[config.mk]
export PLATFORM = ihp-sg13g2
export DESIGN_NAME = detector_sequencer
export DESIGN_NICKNAME = d
export VERILOG_FILES = /design/src/rtl/detector_sequencer.sv
export SDC_FILE = /design/constraint.sdc
export NUM_CORES = 1
export LEC_CHECK = 0
export BUFFER_PORTS_ARGS = -buffer_cell sg13g2_buf_4
export CAP_MARGIN = 20
export CORE_MARGIN = 25
export CORE_UTILIZATION = 55
export DETAILED_ROUTE_END_ITERATION = 8
export PLACE_DENSITY = 0.77
export SETUP_SLACK_MARGIN = 0.15
export SYNTH_ARGS = -nofsm -noshare
export SYNTH_HDL_FRONTEND = slang
export SYNTH_SLANG_ARGS = --single-unit
[constraint.sdc]
create_clock -name clk -period 1.4 [get_ports clk]
set_input_delay 0.28 -clock clk [delete_from_list [all_inputs] [get_ports clk]]
set_output_delay 0.28 -clock clk [all_outputs]
set_load 0.02 [all_outputs]
[src/rtl/detector_sequencer.sv]
// rtl/detector_sequencer.sv - sequencer that drives an n-consecutive-1s/0s detector through one pattern
//
// Purpose:
//   On an accepted start, runs CLEAR -> SAVE -> RUN (16 cycles) -> DRAIN -> DONE.
//   It clears the detector, loads its run-length threshold, and shifts a 16-bit pattern
//   into it MSB first. It can optionally count rising edges of the detector output.
//
// Configuration:
//   DETSEQ_HIT_COUNT_EN - when defined, the z_q register and the hit counter are built.
//                         When undefined, hit_count is constant 0.
//
// Ports:
//   clk        in   1   rising-edge system clock
//   rst        in   1   synchronous active-high reset
//   start      in   1   request to run one sequence (only honoured in IDLE)
//   pattern    in  16   serial bit pattern, sent MSB first
//   n_cfg      in   4   run-length threshold (0 is clamped to 1)
//   det_z      in   1   detector output (run length reached)
//   det_rst    out  1   detector synchronous reset (CLEAR)
//   det_save   out  1   detector threshold-load strobe (SAVE)
//   det_n      out  4   threshold presented to the detector
//   det_w      out  1   serial data bit to the detector
//   busy       out  1   high in CLEAR, SAVE, RUN and DRAIN
//   done       out  1   one-cycle end-of-sequence pulse
//   bit_idx    out  4   index of the bit currently on det_w (0 = MSB)
//   hit_count  out  4   number of det_z rising edges in the last sequence

module detector_sequencer (
  input  logic        clk,
  input  logic        rst,
  input  logic        start,
  input  logic [15:0] pattern,
  input  logic [3:0]  n_cfg,
  input  logic        det_z,
  output logic        det_rst,
  output logic        det_save,
  output logic [3:0]  det_n,
  output logic        det_w,
  output logic        busy,
  output logic        done,
  output logic [3:0]  bit_idx,
  output logic [3:0]  hit_count
);

  typedef enum logic [2:0] {
    IDLE  = 3'd0,
    CLEAR = 3'd1,
    SAVE  = 3'd2,
    RUN   = 3'd3,
    DRAIN = 3'd4,
    DONE  = 3'd5
  } state_t;

  state_t      state;

  // The start request and its operands are registered before the FSM acts on them.
  // As a result, no output has a combinational path from an input.
  // The request is only latched while the FSM is idle, so a start seen in any other
  // state is dropped.
  logic        start_q;
  logic [15:0] pattern_q;
  logic [3:0]  n_q;

  logic [15:0] pat_reg;
  logic [3:0]  n_reg;

  assign det_n = n_reg;

  always_ff @(posedge clk) begin
    if (rst) begin
      state     <= IDLE;
      start_q   <= 1'b0;
      pattern_q <= '0;
      n_q       <= '0;
      pat_reg   <= '0;
      n_reg     <= '0;
      bit_idx   <= '0;
      det_rst   <= 1'b0;
      det_save  <= 1'b0;
      det_w     <= 1'b0;
      busy      <= 1'b0;
      done      <= 1'b0;
    end else begin
      start_q <= start && (state == IDLE);
      if (start && (state == IDLE)) begin
        pattern_q <= pattern;
        n_q       <= n_cfg;
      end

      // Strobes default low; each is raised only on entry to its own state.
      det_rst  <= 1'b0;
      det_save <= 1'b0;
      done     <= 1'b0;

      case (state)
        IDLE: begin
          if (start_q) begin
            pat_reg <= pattern_q;
            n_reg   <= (n_q == 4'd0) ? 4'd1 : n_q;
            bit_idx <= 4'd0;
            det_rst <= 1'b1;
            busy    <= 1'b1;
            state   <= CLEAR;
          end
        end

        CLEAR: begin
          det_save <= 1'b1;
          state    <= SAVE;
        end

        SAVE: begin
          det_w <= pat_reg[15];
          state <= RUN;
        end

        RUN: begin
          // The last bit stays on det_w through DRAIN.
          // This covers the detector's one-cycle output latency.
          if (bit_idx == 4'd15) begin
            state <= DRAIN;
          end else begin
            bit_idx <= bit_idx + 4'd1;
            pat_reg <= pat_reg << 1;
            det_w   <= pat_reg[14];
          end
        end

        DRAIN: begin
          det_w <= 1'b0;
          busy  <= 1'b0;
          done  <= 1'b1;
          state <= DONE;
        end

        DONE: begin
          state <= IDLE;
        end

        default: begin
          state <= IDLE;
        end
      endcase
    end
  end

`ifdef DETSEQ_HIT_COUNT_EN
  logic       z_q;
  logic [3:0] hit_q;

  // The detector's z for the bit shown in RUN cycle i arrives in RUN cycle i+1.
  // For the last bit it arrives in DRAIN.
  // Counting rising edges across RUN and DRAIN therefore covers all 16 bits.
  always_ff @(posedge clk) begin
    if (rst) begin
      z_q   <= 1'b0;
      hit_q <= '0;
    end else begin
      if (state == CLEAR) begin
        z_q <= 1'b0;
      end else begin
        z_q <= det_z;
      end

      if ((state == IDLE) && start_q) begin
        hit_q <= '0;
      end else if (((state == RUN) || (state == DRAIN)) && det_z && !z_q &&
                   (hit_q != 4'hF)) begin
        hit_q <= hit_q + 4'd1;
      end
    end
  end

  assign hit_count = hit_q;
`else
  logic unused_det_z;

  assign unused_det_z = det_z;
  assign hit_count    = '0;
`endif

endmodule

Yosys cells after proc, flatten, opt, wreduce, memory -nomap -nowiden

Index checks and enable logic that the tools add are counted.

Add/subtract/negate cells: 1
Eq/ne operators: 8
Multiplexer cells: 17
Bitwise operators: 1
Reductions and logical operators: 12

Operators by type and width:

| kind                                           | number |
|---|---|
| two-way mux 16 bit                             | 2 |
| one-hot mux 16 bit (2 select lines)            | 1 |
| one-hot mux 3 bit (5 select lines)             | 1 |
| two-way mux 4 bit                              | 3 |
| one-hot mux 4 bit (2 select lines)             | 1 |
| AND reduction 2 bit                            | 4 |
| == test 3 x 2 -> 1 bit (second input constant) | 2 |
| two-way mux 3 bit                              | 2 |
| != test 2 bit (second input constant)          | 3 |
| two-way mux 1 bit                              | 5 |
| adder 4 x 1 -> 4 bit (second input constant)   | 1 |
| == test 4 bit (second input constant)          | 1 |
| zero test 4 bit                                | 1 |
| nonzero test 2 bit                             | 2 |
| == test 3 x 1 -> 1 bit (second input constant) | 1 |
| == test 3 bit (second input constant)          | 1 |
| zero test 3 bit                                | 1 |
| one-hot mux 1 bit (3 select lines)             | 1 |
| AND reduction 3 bit                            | 1 |
| nonzero test 3 bit                             | 1 |
| one-hot mux 1 bit (2 select lines)             | 1 |
| OR reduction 2 bit                             | 1 |
| logical AND 1 bit                              | 1 |
| inverter 1 bit                                 | 1 |

Register bits: 53
Input port bits: 24
Output and inout bits: 17
Word-level logic and storage cells: 51

Longest topological paths before layout

Word-level depth: 3
Gate-level depth with buffers: 7
Mapped depth without buffers: 4

Least setup slack after synthesis

No wires, ideal clock.

Path type: register to register
From: reg bit_idx[0]
To: reg det_w
Setup time: 0.131 ns
Arrival: 0.880 ns
Data required time: 1.269 ns
Slack: 0.389 ns
Cell stages (with the launch flop): 7
Path buffers: 2
Clock period less this slack: 1.011 ns
Cell sequence: dfrbpq_1 > and4_2 > or2_2 > buf_8 > buf_8 > nand3b_1 > a21oi_1

Longest elaborated chain between the ends: 3

RTL lines:

| item                                 | line | text |
|---|---|---|
| from (decl)                          | 41   | `output logic [3:0] bit_idx,` |
| from (signal assigned)               | 123  | `bit_idx <= bit_idx + 4'd1;` |
| == test 4 bit                        | 120  | `if (bit_idx == 4'd15) begin` |
| != test 2 bit (no source line)       | n/a  |  |
| AND reduction 2 bit (no source line) | n/a  |  |
| to (signal assigned)                 | 113  | `det_w <= pat_reg[15];` |
| to (signal assigned)                 | 125  | `det_w <= pat_reg[14];` |
| to (decl)                            | 38   | `output logic det_w,` |

No other way between the ends.
A chain may end at the register's enable or synchronous reset.

Worst setup path in the final report

From: reg state[0]
To: reg bit_idx[3]

Longest elaborated chain between the ends: 3
Elaborated cells on any way between the ends: 7
Those cells by class: 3 x eq/ne; 1 x mux; 3 x reduce/logical

RTL lines:

| item                                                                        | line | text |
|---|---|---|
| from (decl)                                                                 | 54   | `state_t state;` |
| from (signal assigned)                                                      | 71   | `state <= IDLE;` |
| from (signal assigned)                                                      | 103  | `state <= CLEAR;` |
| from (signal assigned)                                                      | 109  | `state <= SAVE;` |
| == test 3 x 2 -> 1 bit / zero test 3 bit (equally long branches)            | 95   | `case (state)` |
| != test 2 bit (no source line) / nonzero test 2 bit (equally long branches) | n/a  |  |
| AND reduction 3 bit (no source line)                                        | n/a  |  |

Several ways; a longest one is shown, not always the timed one.

==> summary.json <==
{
  "critical_path.startpoint_type": {"value": "flip-flop"},
  "setup.worst_path.end_class": {"value": "flip-flop"},
  "p_switching": {"value": 0.0005426, "unit": "W"},
  "power_leakage": {"value": 198.4, "unit": "nW"},
  "synth-seq-cells": {"value": 53},
  "swShare": {"value": 0.1746},
  "place.gp.congestion": {"value": 0.4852},
  "final.period_utilization": {"value": 0.8213},
  "drt_wl_total": {"value": 8279, "unit": "um"},
  "fill_count": {"value": 418},
  "max-cap-violations": {"value": 0},
  "critPathMaxFanout": {"value": 8},
  "min_period": {"value": 1.150, "unit": "ns"},
  "utilization": {"value": 0.6861},
  "power_report.internal_total": {"value": 0.002564, "unit": "W"},
  "postPlaceCellArea": {"value": 5730, "unit": "um2"},
  "worstMarginPinSlew": {"value": 0.2234, "unit": "ns"},
  "setup.reg_to_reg.worst_slack": {"value": 0.25, "unit": "ns"},
  "clkLatencyLatePin": {"value": 0.23, "unit": "ns"},
  "tritoncts_clock_tree": {"value": "built"},
  "finalMaxSlewViolations": {"value": 0},
  "hold_start": {"value": "pattern[11]"},
  "antenna-diode-count": {"value": 0},
  "syn-instance-count": {"value": 274},
  "synthesis.area_per_instance": {"value": 18.18, "unit": "um2"},
  "timing.slew.headroom": {"value": 0.9109},
  "setup_viol": {"value": 0},
  "well_tap_count": {"value": 0},
  "outcome": {"value": "completed"},
  "grt_setup_unrepaired": {"value": "no"},
  "globalRouteOverflowTotal": {"value": 0},
  "largest_family_of_logic_cells_by_synthesized_area": {"value": "simple AND/OR/NAND/NOR gates"},
  "floorplan.rows": {"value": 24},
  "pins_over_their_fanout_limit": {"value": 0},
  "rr_worst_depth": {"value": 6},
  "timing.hold.worst_endpoint": {"value": "pattern_q[11]"},
  "final_hold_viol_count": {"value": 0},
  "vias": {"value": 2042},
  "critical_path_arrival": {"value": 1.25, "unit": "ns"},
  "fmax": {"value": 0.8697, "unit": "GHz"},
  "critical_path_class": {"value": "reg2reg"},
  "drt-wirelength-per-cell": {"value": 21.67, "unit": "um"},
  "place.detailed.hpwl": {"value": 6475, "unit": "um"},
  "routedLengthmetal2": {"value": 4535, "unit": "um"},
  "detailedRoute.firstPassIterationCount": {"value": 4},
  "post_cts_setup_buffer_count": {"value": 0},
  "htree_num_levels": {"value": 3},
  "grt_start_max_net_pins": {"value": 9},
  "cp.required": {"value": 1.50, "unit": "ns"},
  "dr_wl_metal3": {"value": 3599, "unit": "um"},
  "min_path_type": {"value": "in2reg"},
  "drt_iter0_drc": {"value": 169},
  "drc": {"value": 0},
  "min_path_cells": {"value": 3},
  "boundaryPins": {"value": 41},
  "clkSinkCount": {"value": 53},
  "synth_warnings": {"value": 1},
  "pwr_density_cell": {"value": 527.9, "unit": "nW/um2"},
  "setup_total_negative_slack": {"value": 0, "unit": "ns"},
  "synth.distinct_cells": {"value": 33},
  "final_layout_size_suffix_gt1_frac": {"value": 0.1937},
  "avgViaCountPerCell": {"value": 5.346},
  "most_frequent_cells_in_the_layout": {"value": "53 x sg13g2_dfrbpq_1, 53 x sg13g2_tiehi, 50 x sg13g2_nand2_1, 47 x sg13g2_a21oi_1, 44 x sg13g2_buf_4"},
  "critical_path.reg2reg.startpoint": {"value": "state[0]"},
  "synth-compound-area-share": {"value": 0.09945},
  "via_count_of_the_first_global_routing_pass": {"value": 2189},
  "core-area": {"value": 8578, "unit": "um2"},
  "globalRouteTotalUtil": {"value": 0.05585},
  "nets": {"value": 405},
  "synth_flop_cell": {"value": "sg13g2_dfrbpq_1"},
  "worst_r2r_endpoint": {"value": "bit_idx[3]"},
  "grt_antenna_before_repair": {"value": 0},
  "seq_area_frac_synth": {"value": 0.5213},
  "placement.io_buffers": {"value": 35},
  "die_h": {"value": 145.2, "unit": "um"},
  "die_area": {"value": 21070, "unit": "um2"},
  "yosys.area_share.simple": {"value": 0.2244},
  "synth_mux_area_frac": {"value": 0.05464},
  "seq_power_share": {"value": 0.711},
  "path_clk_slew": {"value": 0.05, "unit": "ns"},
  "synth_area": {"value": 4981, "unit": "um2"},
  "chipWidth": {"value": 145.2, "unit": "um"},
  "synthXorXnorAreaFrac": {"value": 0.008743},
  "worst_ir_drop_vdd": {"value": 0.004258, "unit": "V"},
  "stdcell_area": {"value": 5886, "unit": "um2"},
  "clkPwrFrac": {"value": 0.181},
  "combPwrFrac": {"value": 0.108},
  "final_antenna_net_count": {"value": 0},
  "detailroute.wirelength.metal4": {"value": 144, "unit": "um"},
  "areaGrowthSynthToFinish": {"value": 18.18, "unit": "%"},
  "cts-root-to-sink-buffers": {"value": 2},
  "tritoncts.num_buffers": {"value": 9},
  "grt_pass1_wl": {"value": 13570, "unit": "um"},
  "floorplan.initialDensity": {"value": 0.5806},
  "timing.clock.skew": {"value": 0.007842, "unit": "ns"},
  "cts_root_buffer": {"value": "sg13g2_buf_4"}
}
## power by group through the flow
stage	combinational, W	sequential [W]	clock [W]
2_1_floorplan	0.000263	0.00223	0
3_3_place_gp	0.000319	0.00224	0
3_5_place_dp	0.000330	0.00224	0
4_1_cts	0.000332	0.00221	0.000582
5_1_grt	0.000374	0.00222	0.000641
6_report	0.000335	0.00221	0.000561
## how the worst max path moves through the flow
stage | cells after the start | start | slack [ns] | to
2_1_floorplan | 6 | bit_idx[0] | 0.39 | det_w
3_3_place_gp | 5 | state[0] | 0.23 | pat_reg[2]
3_5_place_dp | 5 | state[0] | 0.23 | pat_reg[2]
4_1_cts | 5 | state[0] | 0.19 | pat_reg[2]
5_1_grt | 6 | state[0] | 0.15 | bit_idx[3]
6_report | 6 | state[0] | 0.25 | bit_idx[3]
## metal layers
metal   vias to the layer above  track usage  share of wire
Metal5                        -            0              0
Metal4                        0     0.001492          0.017
Metal3                       22      0.08691           0.43
Metal2                      884       0.1413           0.55
Metal1                     1136            -              -
## Yosys cell counts, drive strengths merged (3+ instances only)
master	instances	area, um2
a21oi	47	426.4
and2	3	27.22
buf	28	424.6
dfrbpq	53	2596
inv	3	16.33
mux2	15	272.2
nand2	51	373.8
nand2b	4	36.29
nand3	3	27.22
nor2	9	68.95
nor3	36	457.2
nor4	3	32.66
o21ai	3	27.22
## cell type report
type | instances | area, um2 | share of cell area
clock buffers | 9 | 130.6 | 0.02219
clock inverters | 3 | 16.33 | 0.002774
inverters | 3 | 16.33 | 0.002774
multi-input cells | 188 | 1931 | 0.3280
flip-flops and latches | 53 | 2596 | 0.4411
tie cells | 57 | 413.7 | 0.07028
repair buffers | 69 | 782.0 | 0.1329
## worst max-delay path, cell delays in order (launching register included)
cell             delay [ns]
sg13g2_dfrbpq_1        0.26
sg13g2_nand3b_1        0.20
sg13g2_buf_2           0.19
sg13g2_buf_1           0.13
sg13g2_nor3_1          0.11
sg13g2_nor2_1          0.05
sg13g2_nor3_1          0.08
## stage by stage
step	cells	setup WS (ns)	total power, W	hold WS (ns)
final	382	0.2501	0.003107	0.2106
after floorplan	329	0.3889	0.002495	0.2733
after global routing	382	0.1506	0.003231	0.1880
after detailed placement	370	0.2271	0.002570	0.2876
after global placement	370	0.2287	0.002556	0.2790
after CTS	382	0.1917	0.003124	0.2029
## kinds of logic (layout without fill, tap and decap cells)
| logic type | count (synthesis) | after routing |
|---|---|---|
| compound gates | 53 | 53 |
| xor+xnor | 3 | 3 |
| buf+inv | 31 | 84 |
| flops | 53 | 53 |
| simple gates | 117 | 117 |
| other cells | 2 | 57 |
| mux | 15 | 15 |
## what timing repair did
item | CTS | global route
setup endpoints to repair | 0 | 23
gates resized for setup | 0 | 5
hold buffers | 0 | 0
Note: power is estimated with default switching activity, not from simulation.
